**src/rtl/alu_arbiter.sv**
```systemverilog
// alu_arbiter: round-robin sharing of one combinational ALU between two requesters
// with valid/ready request and response handshakes and a completed-operation counter.
module alu_arbiter #(
  parameter int WIDTH = 32,
  parameter int CNTW  = 16
) (
  input  logic             clk,
  input  logic             rst,
  input  logic             req0_valid,
  output logic             req0_ready,
  input  logic [2:0]       req0_op,
  input  logic [WIDTH-1:0] req0_a,
  input  logic [WIDTH-1:0] req0_b,
  output logic             rsp0_valid,
  input  logic             rsp0_ready,
  input  logic             req1_valid,
  output logic             req1_ready,
  input  logic [2:0]       req1_op,
  input  logic [WIDTH-1:0] req1_a,
  input  logic [WIDTH-1:0] req1_b,
  output logic             rsp1_valid,
  input  logic             rsp1_ready,
  output logic [WIDTH-1:0] rsp_data,
  output logic [2:0]       alu_op,
  output logic [WIDTH-1:0] alu_inp1,
  output logic [WIDTH-1:0] alu_inp2,
  input  logic [WIDTH-1:0] alu_outp,
  output logic             busy,
  output logic [CNTW-1:0]  op_count
);
  typedef enum logic [1:0] {IDLE, EXEC, RESP} state_t;

  state_t           state_q, state_d;
  logic             last_q, id_q;
  logic [2:0]       op_q;
  logic [WIDTH-1:0] a_q, b_q, res_q;
  logic [CNTW-1:0]  cnt_q;
  logic             g0, g1, req_hs, rsp_hs;

  // last_q names the requester served most recently; the other one wins a tie
  always_comb begin
    g0         = req0_valid & (~req1_valid | last_q);
    g1         = req1_valid & (~req0_valid | ~last_q);
    req0_ready = (state_q == IDLE) & g0;
    req1_ready = (state_q == IDLE) & g1;
    rsp0_valid = (state_q == RESP) & ~id_q;
    rsp1_valid = (state_q == RESP) & id_q;
    req_hs     = req0_ready | req1_ready;
    rsp_hs     = (rsp0_valid & rsp0_ready) | (rsp1_valid & rsp1_ready);
    state_d    = state_q;
    if (state_q == IDLE && req_hs) state_d = EXEC;
    if (state_q == EXEC) state_d = RESP;
    if (state_q == RESP && rsp_hs) state_d = IDLE;
  end

  always_ff @(posedge clk or posedge rst) begin
    if (rst) begin
      state_q <= IDLE;
      last_q  <= 1'b1;
      id_q    <= 1'b0;
      op_q    <= '0;
      a_q     <= '0;
      b_q     <= '0;
      res_q   <= '0;
      cnt_q   <= '0;
    end else begin
      state_q <= state_d;
      if (req_hs) begin
        id_q <= req1_ready;
        op_q <= req1_ready ? req1_op : req0_op;
        a_q  <= req1_ready ? req1_a : req0_a;
        b_q  <= req1_ready ? req1_b : req0_b;
      end
      if (state_q == EXEC) res_q <= alu_outp;
      if (rsp_hs) begin
        last_q <= id_q;
        cnt_q  <= cnt_q + CNTW'(1);
      end
    end
  end

  assign alu_op   = op_q;
  assign alu_inp1 = a_q;
  assign alu_inp2 = b_q;
  assign rsp_data = res_q;
  assign busy     = state_q != IDLE;
  assign op_count = cnt_q;
endmodule

```
**config.mk**
```make
export PLATFORM = asap7
export DESIGN_NAME = alu_arbiter
export DESIGN_NICKNAME = d
export VERILOG_FILES = /design/src/rtl/alu_arbiter.sv
export SDC_FILE = /design/constraint.sdc
export NUM_CORES = 1
export LEC_CHECK = 0
export BUFFER_PORTS_ARGS = -buffer_cell BUFx4_ASAP7_75t_R
export CAP_MARGIN = 30
export CORE_MARGIN = 2
export CORE_UTILIZATION = 35
export CORNER = WC
export CTS_BUF_LIST = BUFx4_ASAP7_75t_R BUFx8_ASAP7_75t_R
export DETAILED_ROUTE_END_ITERATION = 8
export GPL_TIMING_DRIVEN = 1
export PLACE_DENSITY = 0.62
export SYNTH_ARGS = -nofsm -noshare
export SYNTH_HDL_FRONTEND = slang
export SYNTH_SLANG_ARGS = --single-unit
```
**constraint.sdc**
```tcl
# times in ps, capacitances in fF
create_clock -name clk -period 816 [get_ports clk]
set_input_delay 40.8 -clock clk [delete_from_list [all_inputs] [get_ports clk]]
set_output_delay 40.8 -clock clk [all_outputs]
set_load 2 [all_outputs]
```
==> results of run 1 <==
cells in the mapped netlist (2+ instances only):
master,instances
AND2x2,3
AO21x1,101
AOI21x1,2
BUFx2,38
BUFx3,2
DFFASRHQNx1,119
INVx1,120
INVx2,3
NAND2x1,4
NOR2x1,72
OA21x2,35
OA22x2,66
OAI21x1,3
OR3x1,10
OR4x1,2
XNOR2x1,2
XNOR2x2,12
area by class of cell:
class                      count  area (um2)
clock inverter                12       0.948
inverter                     123        5.48
fill                        1277        95.0
tap                          114        3.32
sequential                   119        45.1
tie                          119        5.21
multi-input combinational    318        33.6
clock buffer                  20        3.28
timing repair buffer         565        49.9
state kept, by name, indices dropped and copies added (netlist names):
register	count
alu_inp1	32
alu_inp2	32
alu_op	3
id_q	1
last_q	1
op_count	16
rsp_data	32
state_q	2
worst paths after layout:
| path | end | slack [ps] | depth (start not counted) | start |
|---|---|---|---|---|
| setup / recovery | req0_ready | 250 | 5 | state_q[0]$_DFFE_PP0P_ |
| hold / removal | alu_inp2[10]$_DFFE_PP0P_ | 8 | 3 | req0_b[10] |
| setup reg to reg | alu_op[0]$_DFFE_PP0P_ | 259 | 8 | state_q[0]$_DFFE_PP0P_ |
| hold reg to reg | op_count[15]$_DFFE_PP0P_ | 103 | 2 | op_count[15]$_DFFE_PP0P_ |
| max in group asynchronous | alu_inp1[7]$_DFFE_PP0P_ | 576 | 5 | rst |
| min in group asynchronous | rsp_data[25]$_DFFE_PP0P_ | 23 | 4 | rst |
logic make-up after synthesis:
| kind of cell | after synthesis | synth area share (%) |
|---|---|---|
| XOR/XNOR | 14 | 2.61 |
| other | 1 | 0.0502 |
| AO/OA/AOI/OAI | 208 | 26.1 |
| buffers and inverters | 164 | 9.73 |
| flip-flops | 119 | 51.7 |
| AND/OR/NAND/NOR | 96 | 9.75 |
layout by cell type (no fill, tap or decap):
cell type    netlist  routed
AND2x2             3       3
AND3x1             1       1
AO21x1           101     101
AOI211x1           1       1
AOI21x1            2       2
BUFx2             38     270
BUFx4              0     294
BUFx5              0       3
BUFx6f             0       1
BUFx8              0      17
DFFASRHQNx1      119     119
INVx1            120     119
INVx2              3       6
INVx3              0       4
INVx4              0       3
INVx5              0       2
INVx6              0       1
NAND2x1            4       4
NOR2x1            72      72
OA21x2            35      35
OA22x2            66      66
OAI21x1            3       3
OR2x2              1       1
OR3x1             10      10
OR3x2              1       1
OR4x1              2       2
OR4x2              1       1
OR5x1              1       1
TIEHIx1            1     119
XNOR2x1            2       2
XNOR2x2           12      12
metal layers:
metal,vias to the layer above,wire [um],share of wire [%],track usage [%]
M7,-,0,0,0
M2,4333,985,35,17.5
M1,3148,-,-,-
M4,178,395,14,4.77
M3,576,1240,44,15.4
M5,2,223,7.8,4.21
M6,0,0,0,0
power breakdown:
| group | switching (mW) | total (mW) | internal, mW | leakage (nW) |
|---|---|---|---|---|
| sequential | 0.0405 | 0.281 | 0.241 | 302 |
| clock | 0.0562 | 0.121 | 0.0652 | 75.6 |
| combinational | 0.203 | 0.489 | 0.284 | 1150 |
| total | 0.300 | 0.891 | 0.590 | 1530 |
critical path, stage by stage (launching register included):
cell and delay, ps:
DFFASRHQNx1 113, AND2x2 50, INVx2 13, AOI211x1 38, BUFx5 89, BUFx4 79
repair_timing:
item                                   4_1_cts  5_1_grt
endpoints found under the hold margin      153       55
resized for setup                            0        0
hold buffers                               212       54
==> impl_metrics.json, run 1 <==
{
  "status": "completed",
  "fmax_ghz": 1.77,
  "numPlacedInstances": 1092,
  "drc": 0,
  "grt_overflow_total": 0,
  "hold_viol": 0,
  "fin_nets": 1435,
  "syn_avg_cell_area_um2": 0.145,
  "syn_area_um2": 87.2,
  "die_h_um": 19.8,
  "die_area_um2": 391,
  "ys_seq_area_share_pct": 51.7,
  "clockRootBuffer": "BUFx4",
  "die_x_um": 19.8,
  "cts_buffers": 17,
  "cap_violations": 0,
  "fin_util_pct": 60.7,
  "clkLatencyLatePin_ps": 114,
  "grt_start_max_net_pins": 90,
  "final_cell_count_no_fill": 1390,
  "vias": 8237,
  "dr.first_iter.drc_count": 184,
  "leakagePower_nw": 1530,
  "ant_nets": 0,
  "netlist.area_leader.share_pct": 51.7,
  "finalWorstSetupSlack_ps": 250,
  "post-route-period-util_pct": 69.3,
  "yosysTopAreaCell": "DFFASRHQNx1",
  "crit_path_end_kind": "output port",
  "power_uw": 891,
  "crit_type": "flop to output port",
  "cts_sinks": 119,
  "yosys_warnings": 1,
  "max_slew_margin_pct": 14.9,
  "synth_flop_cell": "DFFASRHQNx1",
  "min_path_type": "primary input to flop",
  "cts_tree": "done",
  "post-cts-setup-buffers": 0,
  "worst_pin_slew_ps": 272,
  "grt_pass1_wl_mm": 4.18,
  "finalSetupTns_ps": 0,
  "place.gp.congestion": 0.539,
  "dp_hpwl_mm": 1.99,
  "synthArstFlopShare_pct": 100,
  "pre_cts_slack_ps": 283,
  "timing.hold.ws_ps": 7.61,
  "routed_via_density": 5.93,
  "avgRoutedWirePerCell_um": 2.05,
  "synthTopCellsByArea": "DFFASRHQNx1 (52%), OA22x2 (11%), AO21x1 (10%)",
  "crit_required_ps": 775,
  "cts.htree.levels": 4,
  "ir_worst_vdd_v": 0.00235,
  "design_area_um2": 147,
  "path_clk_slew_ps": 23,
  "n_antenna_cell": 0,
  "gr-usage-all-layers_pct": 8.43,
  "wirelength_mm": 2.84,
  "ys_ff_latch": 119,
  "ios": 292,
  "p_per_area_nw_per_um2": 6070,
  "area_delta_synth_final_pct": 68.3,
  "drtPass1Iterations": 4,
  "synth_cell_types": 25,
  "io_buffers": 291,
  "clock_path_buffers": 2,
  "finalCriticalPeriod_ps": 566,
  "dpl_cell_area_um2": 123,
  "setup_viol": 0,
  "cp_max_fo": 47,
  "rsz0062_at_grt": "no",
  "cp.arrival_ps": 525,
  "netlist_instances": 602,
  "rows": 57,
  "core_um2": 242,
  "start_kind": "flop",
  "grt_pass1_vias": 7594,
  "layout-drive-gt1-share_pct": 56.4,
  "initial_core_util_pct": 36.1,
  "clock_skew_ps": 7.08,
  "slew_viol_final": 0
}
No activity file was read; power rests on OpenSTA's default activity.
==> run 2, diff against run 1 <==
--- a/config.mk
+++ b/config.mk
@@ -5,6 +5,7 @@
 export SDC_FILE = /design/constraint.sdc
 export NUM_CORES = 1
 export LEC_CHECK = 0
+export ABC_AREA = 1
 export BUFFER_PORTS_ARGS = -buffer_cell BUFx4_ASAP7_75t_R
 export CAP_MARGIN = 30
 export CORE_MARGIN = 2
@@ -13,7 +14,7 @@
 export CTS_BUF_LIST = BUFx4_ASAP7_75t_R BUFx8_ASAP7_75t_R
 export DETAILED_ROUTE_END_ITERATION = 8
 export GPL_TIMING_DRIVEN = 1
-export PLACE_DENSITY = 0.62
+export PLACE_DENSITY = 0.61
 export SYNTH_ARGS = -nofsm -noshare
 export SYNTH_HDL_FRONTEND = slang
 export SYNTH_SLANG_ARGS = --single-unit
==> constraint.sdc (replaced) <==
# times in ps, capacitances in fF
create_clock -name clk -period 530 [get_ports clk]
set_input_delay 26.5 -clock clk [delete_from_list [all_inputs] [get_ports clk]]
set_output_delay 26.5 -clock clk [all_outputs]
set_load 2 [all_outputs]
==> impl_metrics.json, run 2 <==
{
  "multi_input_area_um2": 42.1,
  "path_cells": "AND2x2 -> OA211x2 -> BUFx6f -> BUFx4f",
  "dr.first_iter.drc_count": 123,
  "path_buf_inv": 2,
  "cts_sinks": 119,
  "clock_path_buffers": 2,
  "netlist.area_leader.share_pct": 47.1,
  "drtPass1Iterations": 4,
  "n_antenna_cell": 0,
  "yosys_warnings": 1,
  "power.switching_uw": 524,
  "layout-drive-gt1-share_pct": 48.2,
  "layout_commonest_cell": "BUFx2",
  "grt_pass1_vias": 8217,
  "cp.arrival_ps": 483,
  "cap_violations": 0,
  "post-route-period-util_pct": 96.2,
  "clockRootBuffer": "BUFx4",
  "hold_viol": 0,
  "gr-usage-all-layers_pct": 8.54,
  "routed_via_density": 5.78,
  "cp_max_fo": 68,
  "final.fill_count": 1407,
  "p_sw_share_pct": 37.7,
  "initial_core_util_pct": 35.9,
  "synth_compound_area_share_pct": 21.3,
  "clock_skew_ps": 7.05,
  "grt_pass1_wl_mm": 4.61,
  "cts_tree": "done",
  "crit_end": "req0_ready",
  "ir_worst_vdd_v": 0.00408,
  "internal-power_uw": 866,
  "synth_common_cells": "INVx1 (125), DFFASRHQNx1 (119), NOR2x1 (116)",
  "place.gp.congestion": 0.566,
  "rsz0062_at_grt": "no",
  "min_path_type": "primary input to flop",
  "finalCriticalPeriod_ps": 510,
  "netlist_instances": 701,
  "finalWorstSetupSlack_ps": 20.0,
  "seq_area_um2": 45.1,
  "synthTopCellsByArea": "DFFASRHQNx1 (47%), NOR2x1 (11%), OAI21x1 (8.8%)",
  "cpPeakStageDelay_ps": 93,
  "synth-xor-area-share_pct": 2.01,
  "cts_buffers": 17,
  "start_kind": "flop",
  "p_per_area_nw_per_um2": 8560,
  "r2r_setup_slack_ps": 76,
  "fin_nets": 1623,
  "grt_overflow_total": 0,
  "crit_type": "flop to output port",
  "ys_seq_area_share_pct": 47.1,
  "post-cts-setup-buffers": 0,
  "status": "completed",
  "die_h_um": 20.5,
  "cp_top_family": "buffers and inverters",
  "syn_area_um2": 95.8,
  "syn_avg_cell_area_um2": 0.137,
  "final_cell_count_no_fill": 1584,
  "vias": 9155,
  "yosys.area_share.simple_pct": 20.7,
  "worst_pin_slew_ps": 260,
  "finalSetupTns_ps": 0,
  "grt_start_max_net_pins": 69,
  "core_um2": 267,
  "synth_flop_cell": "DFFASRHQNx1",
  "max_slew_margin_pct": 18.7,
  "ios": 292,
  "drc": 0,
  "yosysMostFrequentCell": "INVx1",
  "numPlacedInstances": 1207,
  "io_buffers": 291,
  "clkLatencyLatePin_ps": 113,
  "dp_hpwl_mm": 2.24,
  "ant_nets": 0,
  "power_frac_comb_pct": 57.9,
  "synth_comb_area_leader": "compound AO/OA/AOI/OAI gates",
  "mostFrequentLayoutCells": "BUFx2 (350), BUFx4 (292), INVx1 (124)",
  "ys_ff_latch": 119,
  "setup_viol": 0,
  "synthArstFlopShare_pct": 100,
  "yosysTopAreaCell": "DFFASRHQNx1",
  "cp.depth": 4,
  "power_mw": 1.39,
  "slew_viol_final": 0,
  "leakagePower_nw": 1770,
  "synth_fa_ha_area_share_pct": 0,
  "timing.rr.start": "state_q[1]$_DFFE_PP0P_",
  "pre_cts_slack_ps": 109,
  "fmax_ghz": 1.96,
  "seq_power_share_pct": 28.4,
  "area_delta_synth_final_pct": 69.6,
  "crit_required_ps": 503,
  "die_area_um2": 422,
  "cts.htree.levels": 4,
  "path_clk_slew_ps": 27,
  "wirelength_mm": 3.13,
  "reg2regPathDepth": 7,
  "die_x_um": 20.5,
  "synth_cell_types": 22,
  "avgRoutedWirePerCell_um": 1.97,
  "rows": 60,
  "clkPwrFrac_pct": 13.8,
  "slowest_stage": "DFFASRHQNx1",
  "crit_path_end_kind": "output port",
  "r2r-end": "alu_inp2[27]$_DFFE_PP0P_",
  "startpoint": "state_q[1]$_DFFE_PP0P_"
}
[run 2: cell types whose count changed after synthesis, moves of 34 or more]
cell	change
AO21x1	-61
AOI21x1	+69
NAND2x1	+76
NOR2x1	+44
OA21x2	-34
OA22x2	-66
OAI21x1	+69
[run 2: logic make-up after synthesis]
logic type	count (synthesis)
simple gates	218
other cells	1
xor+xnor	12
flops	119
buf+inv	166
compound gates	185
[run 2: area by class of cell]
class | count | share of cell area (%)
clock inverter | 12 | 0.574
sequential | 119 | 27.8
multi-input combinational | 415 | 25.9
clock buffer | 20 | 2.06
tie | 119 | 3.20
timing repair buffer | 652 | 34.8
inverter | 127 | 3.49
tap | 120 | 2.15
[run 2: how the worst min path moves through the flow]
stage / startpoint / endpoint / cells after the start
4_1_cts: req0_a[30] / alu_inp1[30]$_DFFE_PP0P_ / 3
3_3_place_gp: alu_outp[28] / rsp_data[28]$_DFFE_PP0P_ / 2
3_5_place_dp: alu_outp[19] / rsp_data[19]$_DFFE_PP0P_ / 2
6_report: req0_b[12] / alu_inp2[12]$_DFFE_PP0P_ / 5
5_1_grt: alu_outp[16] / rsp_data[16]$_DFFE_PP0P_ / 4
2_1_floorplan: req1_b[22] / alu_inp2[22]$_DFFE_PP0P_ / 2
[run 2: timing repair]
item | in CTS | in global routing
resized for setup | 0 | 1
endpoints found under the hold margin | 168 | 144
setup endpoints to repair | 0 | 1
hold buffers | 251 | 94
[run 2: power by group through the flow]
| stage | Combinational [mW] | Clock [mW] | Sequential (mW) |
|---|---|---|---|
| final | 0.806 | 0.191 | 0.395 |
| after global routing | 0.850 | 0.201 | 0.401 |
| after CTS | 0.796 | 0.195 | 0.395 |
| after detailed placement | 0.693 | 0 | 0.399 |
| after global placement | 0.691 | 0 | 0.398 |
| after floorplan | 0.439 | 0 | 0.397 |
[run 2: metal layers]
metal	track usage, %	up-vias	part of all wire (%)	routed length [um]
M1	-	3534	-	-
M2	17.4	4839	35	1100
M3	15.2	607	44	1390
M4	5.78	173	14	438
M5	4.09	2	6.6	205
M6	0	0	0	0
M7	0	-	0	0
[run 2: through the flow]
stage / util, % / hold slack (ps) / area, um2
floorplan: - / 36.1 / 101
global placement: 49.9 / 74.9 / 133
detailed placement: 49.9 / 75.4 / 133
CTS: 58.3 / -45.2 / 156
global route: 60.9 / 0.254 / 163
finish: 60.9 / 6.48 / 163
[run 2: worst reg2reg max path: stages, from the launching register on]
cell and delay [ps]:
DFFASRHQNx1 93, AND2x2 43, OA211x2 64, NOR2x2 67, BUFx3 80, NAND2x1 30
OAI21x1 15, BUFx2 31
==> run 3, diff against run 2 <==
--- a/config.mk
+++ b/config.mk
@@ -9,12 +9,12 @@
 export BUFFER_PORTS_ARGS = -buffer_cell BUFx4_ASAP7_75t_R
 export CAP_MARGIN = 30
 export CORE_MARGIN = 2
-export CORE_UTILIZATION = 35
+export CORE_UTILIZATION = 43
 export CORNER = WC
 export CTS_BUF_LIST = BUFx4_ASAP7_75t_R BUFx8_ASAP7_75t_R
 export DETAILED_ROUTE_END_ITERATION = 8
 export GPL_TIMING_DRIVEN = 1
-export PLACE_DENSITY = 0.61
+export PLACE_DENSITY = 0.72
 export SYNTH_ARGS = -nofsm -noshare
 export SYNTH_HDL_FRONTEND = slang
 export SYNTH_SLANG_ARGS = --single-unit
==> impl_metrics.json, run 3 (synthesis gave the netlist of run 2 again) <==
{
  "rows": 54,
  "clock_skew_ps": 8.10,
  "max_slew_margin_pct": 19.3,
  "start_kind": "flop",
  "fmax_ghz": 1.94,
  "dp_hpwl_mm": 2.16,
  "wirelength_mm": 3.22,
  "cp.arrival_ps": 490,
  "ios": 292,
  "cap_violations": 0,
  "route.m4.wl_um": 479,
  "wl_m3_mm": 1.49,
  "cp_max_fo": 68,
  "routed_via_density": 5.92,
  "timing.hold.ws_ps": 6.42,
  "setup_viol": 0,
  "pre_cts_slack_ps": 105,
  "fin_nets": 1623,
  "min_path_type": "primary input to flop",
  "initial_core_util_pct": 44.3,
  "core_um2": 217,
  "die_x_um": 18.9,
  "cts.htree.levels": 4,
  "leakagePower_nw": 1770,
  "grt_pass1_vias": 8270,
  "hold_viol": 0,
  "mostFrequentLayoutCells": "BUFx2 (351), BUFx4 (291), INVx1 (124)",
  "worst_pin_slew_ps": 258,
  "cts_tree": "done",
  "crit_path_end_kind": "output port",
  "grt_start_max_net_pins": 74,
  "post-route-period-util_pct": 97.5,
  "area_delta_synth_final_pct": 69.7,
  "place.gp.congestion": 0.578,
  "vias": 9299,
  "crit_required_ps": 503,
  "drc": 0,
  "n_antenna_cell": 0,
  "ir_worst_vdd_v": 0.00317,
  "die_area_um2": 358,
  "grt_pass1_wl_mm": 4.53,
  "status": "completed",
  "wl_m2_mm": 1.03,
  "power_mw": 1.40,
  "post-cts-setup-buffers": 0,
  "layout-drive-gt1-share_pct": 48.2,
  "slew_viol_final": 0,
  "grt_overflow_total": 0,
  "cts_buffers": 17,
  "clockRootBuffer": "BUFx4",
  "p_per_area_nw_per_um2": 8630,
  "ant_nets": 0,
  "clock_path_buffers": 2,
  "gr-usage-all-layers_pct": 9.90,
  "finalCriticalPeriod_ps": 517,
  "avgRoutedWirePerCell_um": 2.05,
  "crit_type": "flop to output port",
  "die_h_um": 18.9,
  "cts_sinks": 119,
  "dr.first_iter.drc_count": 144,
  "io_buffers": 291,
  "clkLatencyLatePin_ps": 115,
  "layout_commonest_cell": "BUFx2",
  "path_clk_slew_ps": 26,
  "finalWorstSetupSlack_ps": 13.4,
  "drtPass1Iterations": 4
}
-- run 3: changes by cell type in the layout (fill, tap and decap cells not counted) --
cell,delta
BUFx2,+1
BUFx3,-1
BUFx4,-1
BUFx5,+1
BUFx6f,-1
BUFx8,-2
CKINVDCx5p33,+1
CKINVDCx6p67,+1
INVx2,-1
INVx3,-3
INVx4,-2
INVx5,+4
INVx6,+3
-- run 3: layout make-up --
type	instances	area, um2
sequential	119	45.1
clock inverter	15	1.91
tap	108	3.15
multi-input combinational	415	42.1
tie	119	5.21
inverter	127	5.67
fill	1000	53.8
timing repair buffer	652	56.6
clock buffer	17	2.90
-- run 3: metal layers --
metal	part of all wire [%]	track usage [%]
M7	0	0
M6	0	0
M5	6.7	4.97
M4	15	6.01
M3	46	17.8
M2	32	20.4
-- run 3: power by group --
part	internal (mW)	total, mW	leakage, nW	switching, mW
sequential	0.352	0.396	284	0.0436
combinational	0.410	0.814	1410	0.402
clock	0.0963	0.195	79.6	0.0983
-- run 3: stage by stage --
| step | cells | area, um2 | utilization (%) | TNS [ps] |
|---|---|---|---|---|
| CTS | 1471 | 155 | 71.7 | 0 |
| finish | 1572 | 163 | 75.1 | 0 |
| global route | 1572 | 163 | 75.1 | -5.01 |
| floorplan | 819 | 101 | - | 0 |
| detailed placement | 1193 | 132 | 61.2 | 0 |
| global placement | 1193 | 132 | 61.2 | 0 |
-- run 3: worst paths after layout --
check,start,endpoint,slack [ps],depth (start not counted)
worst min-delay path,req0_b[4],alu_inp2[4]$_DFFE_PP0P_,6,5
worst max register to register,last_q$_DFFE_PP1P_,alu_inp2[8]$_DFFE_PP0P_,61,7
worst min register to register,op_count[3]$_DFFE_PP0P_,op_count[3]$_DFFE_PP0P_,94,1
max in group asynchronous,rst,alu_inp2[29]$_DFFE_PP0P_,339,5
worst max-delay path,state_q[1]$_DFFE_PP0P_,req0_ready,13,4
min in group asynchronous,rst,rsp_data[1]$_DFFE_PP0P_,24,4
-- run 3: repair_timing --
| action | in CTS | in global routing |
|---|---|---|
| endpoints found under the hold margin | 175 | 152 |
| gates resized for setup | 1 | 2 |
| hold buffers | 246 | 101 |
| endpoints found under the setup margin | 1 | 2 |
-- run 3: worst max-delay path, cell delays in order, from the launching register on --
cell         delay (ps)
DFFASRHQNx1          92
AND2x2               43
OA211x2              64
BUFx6f               71
BUFx4f               66
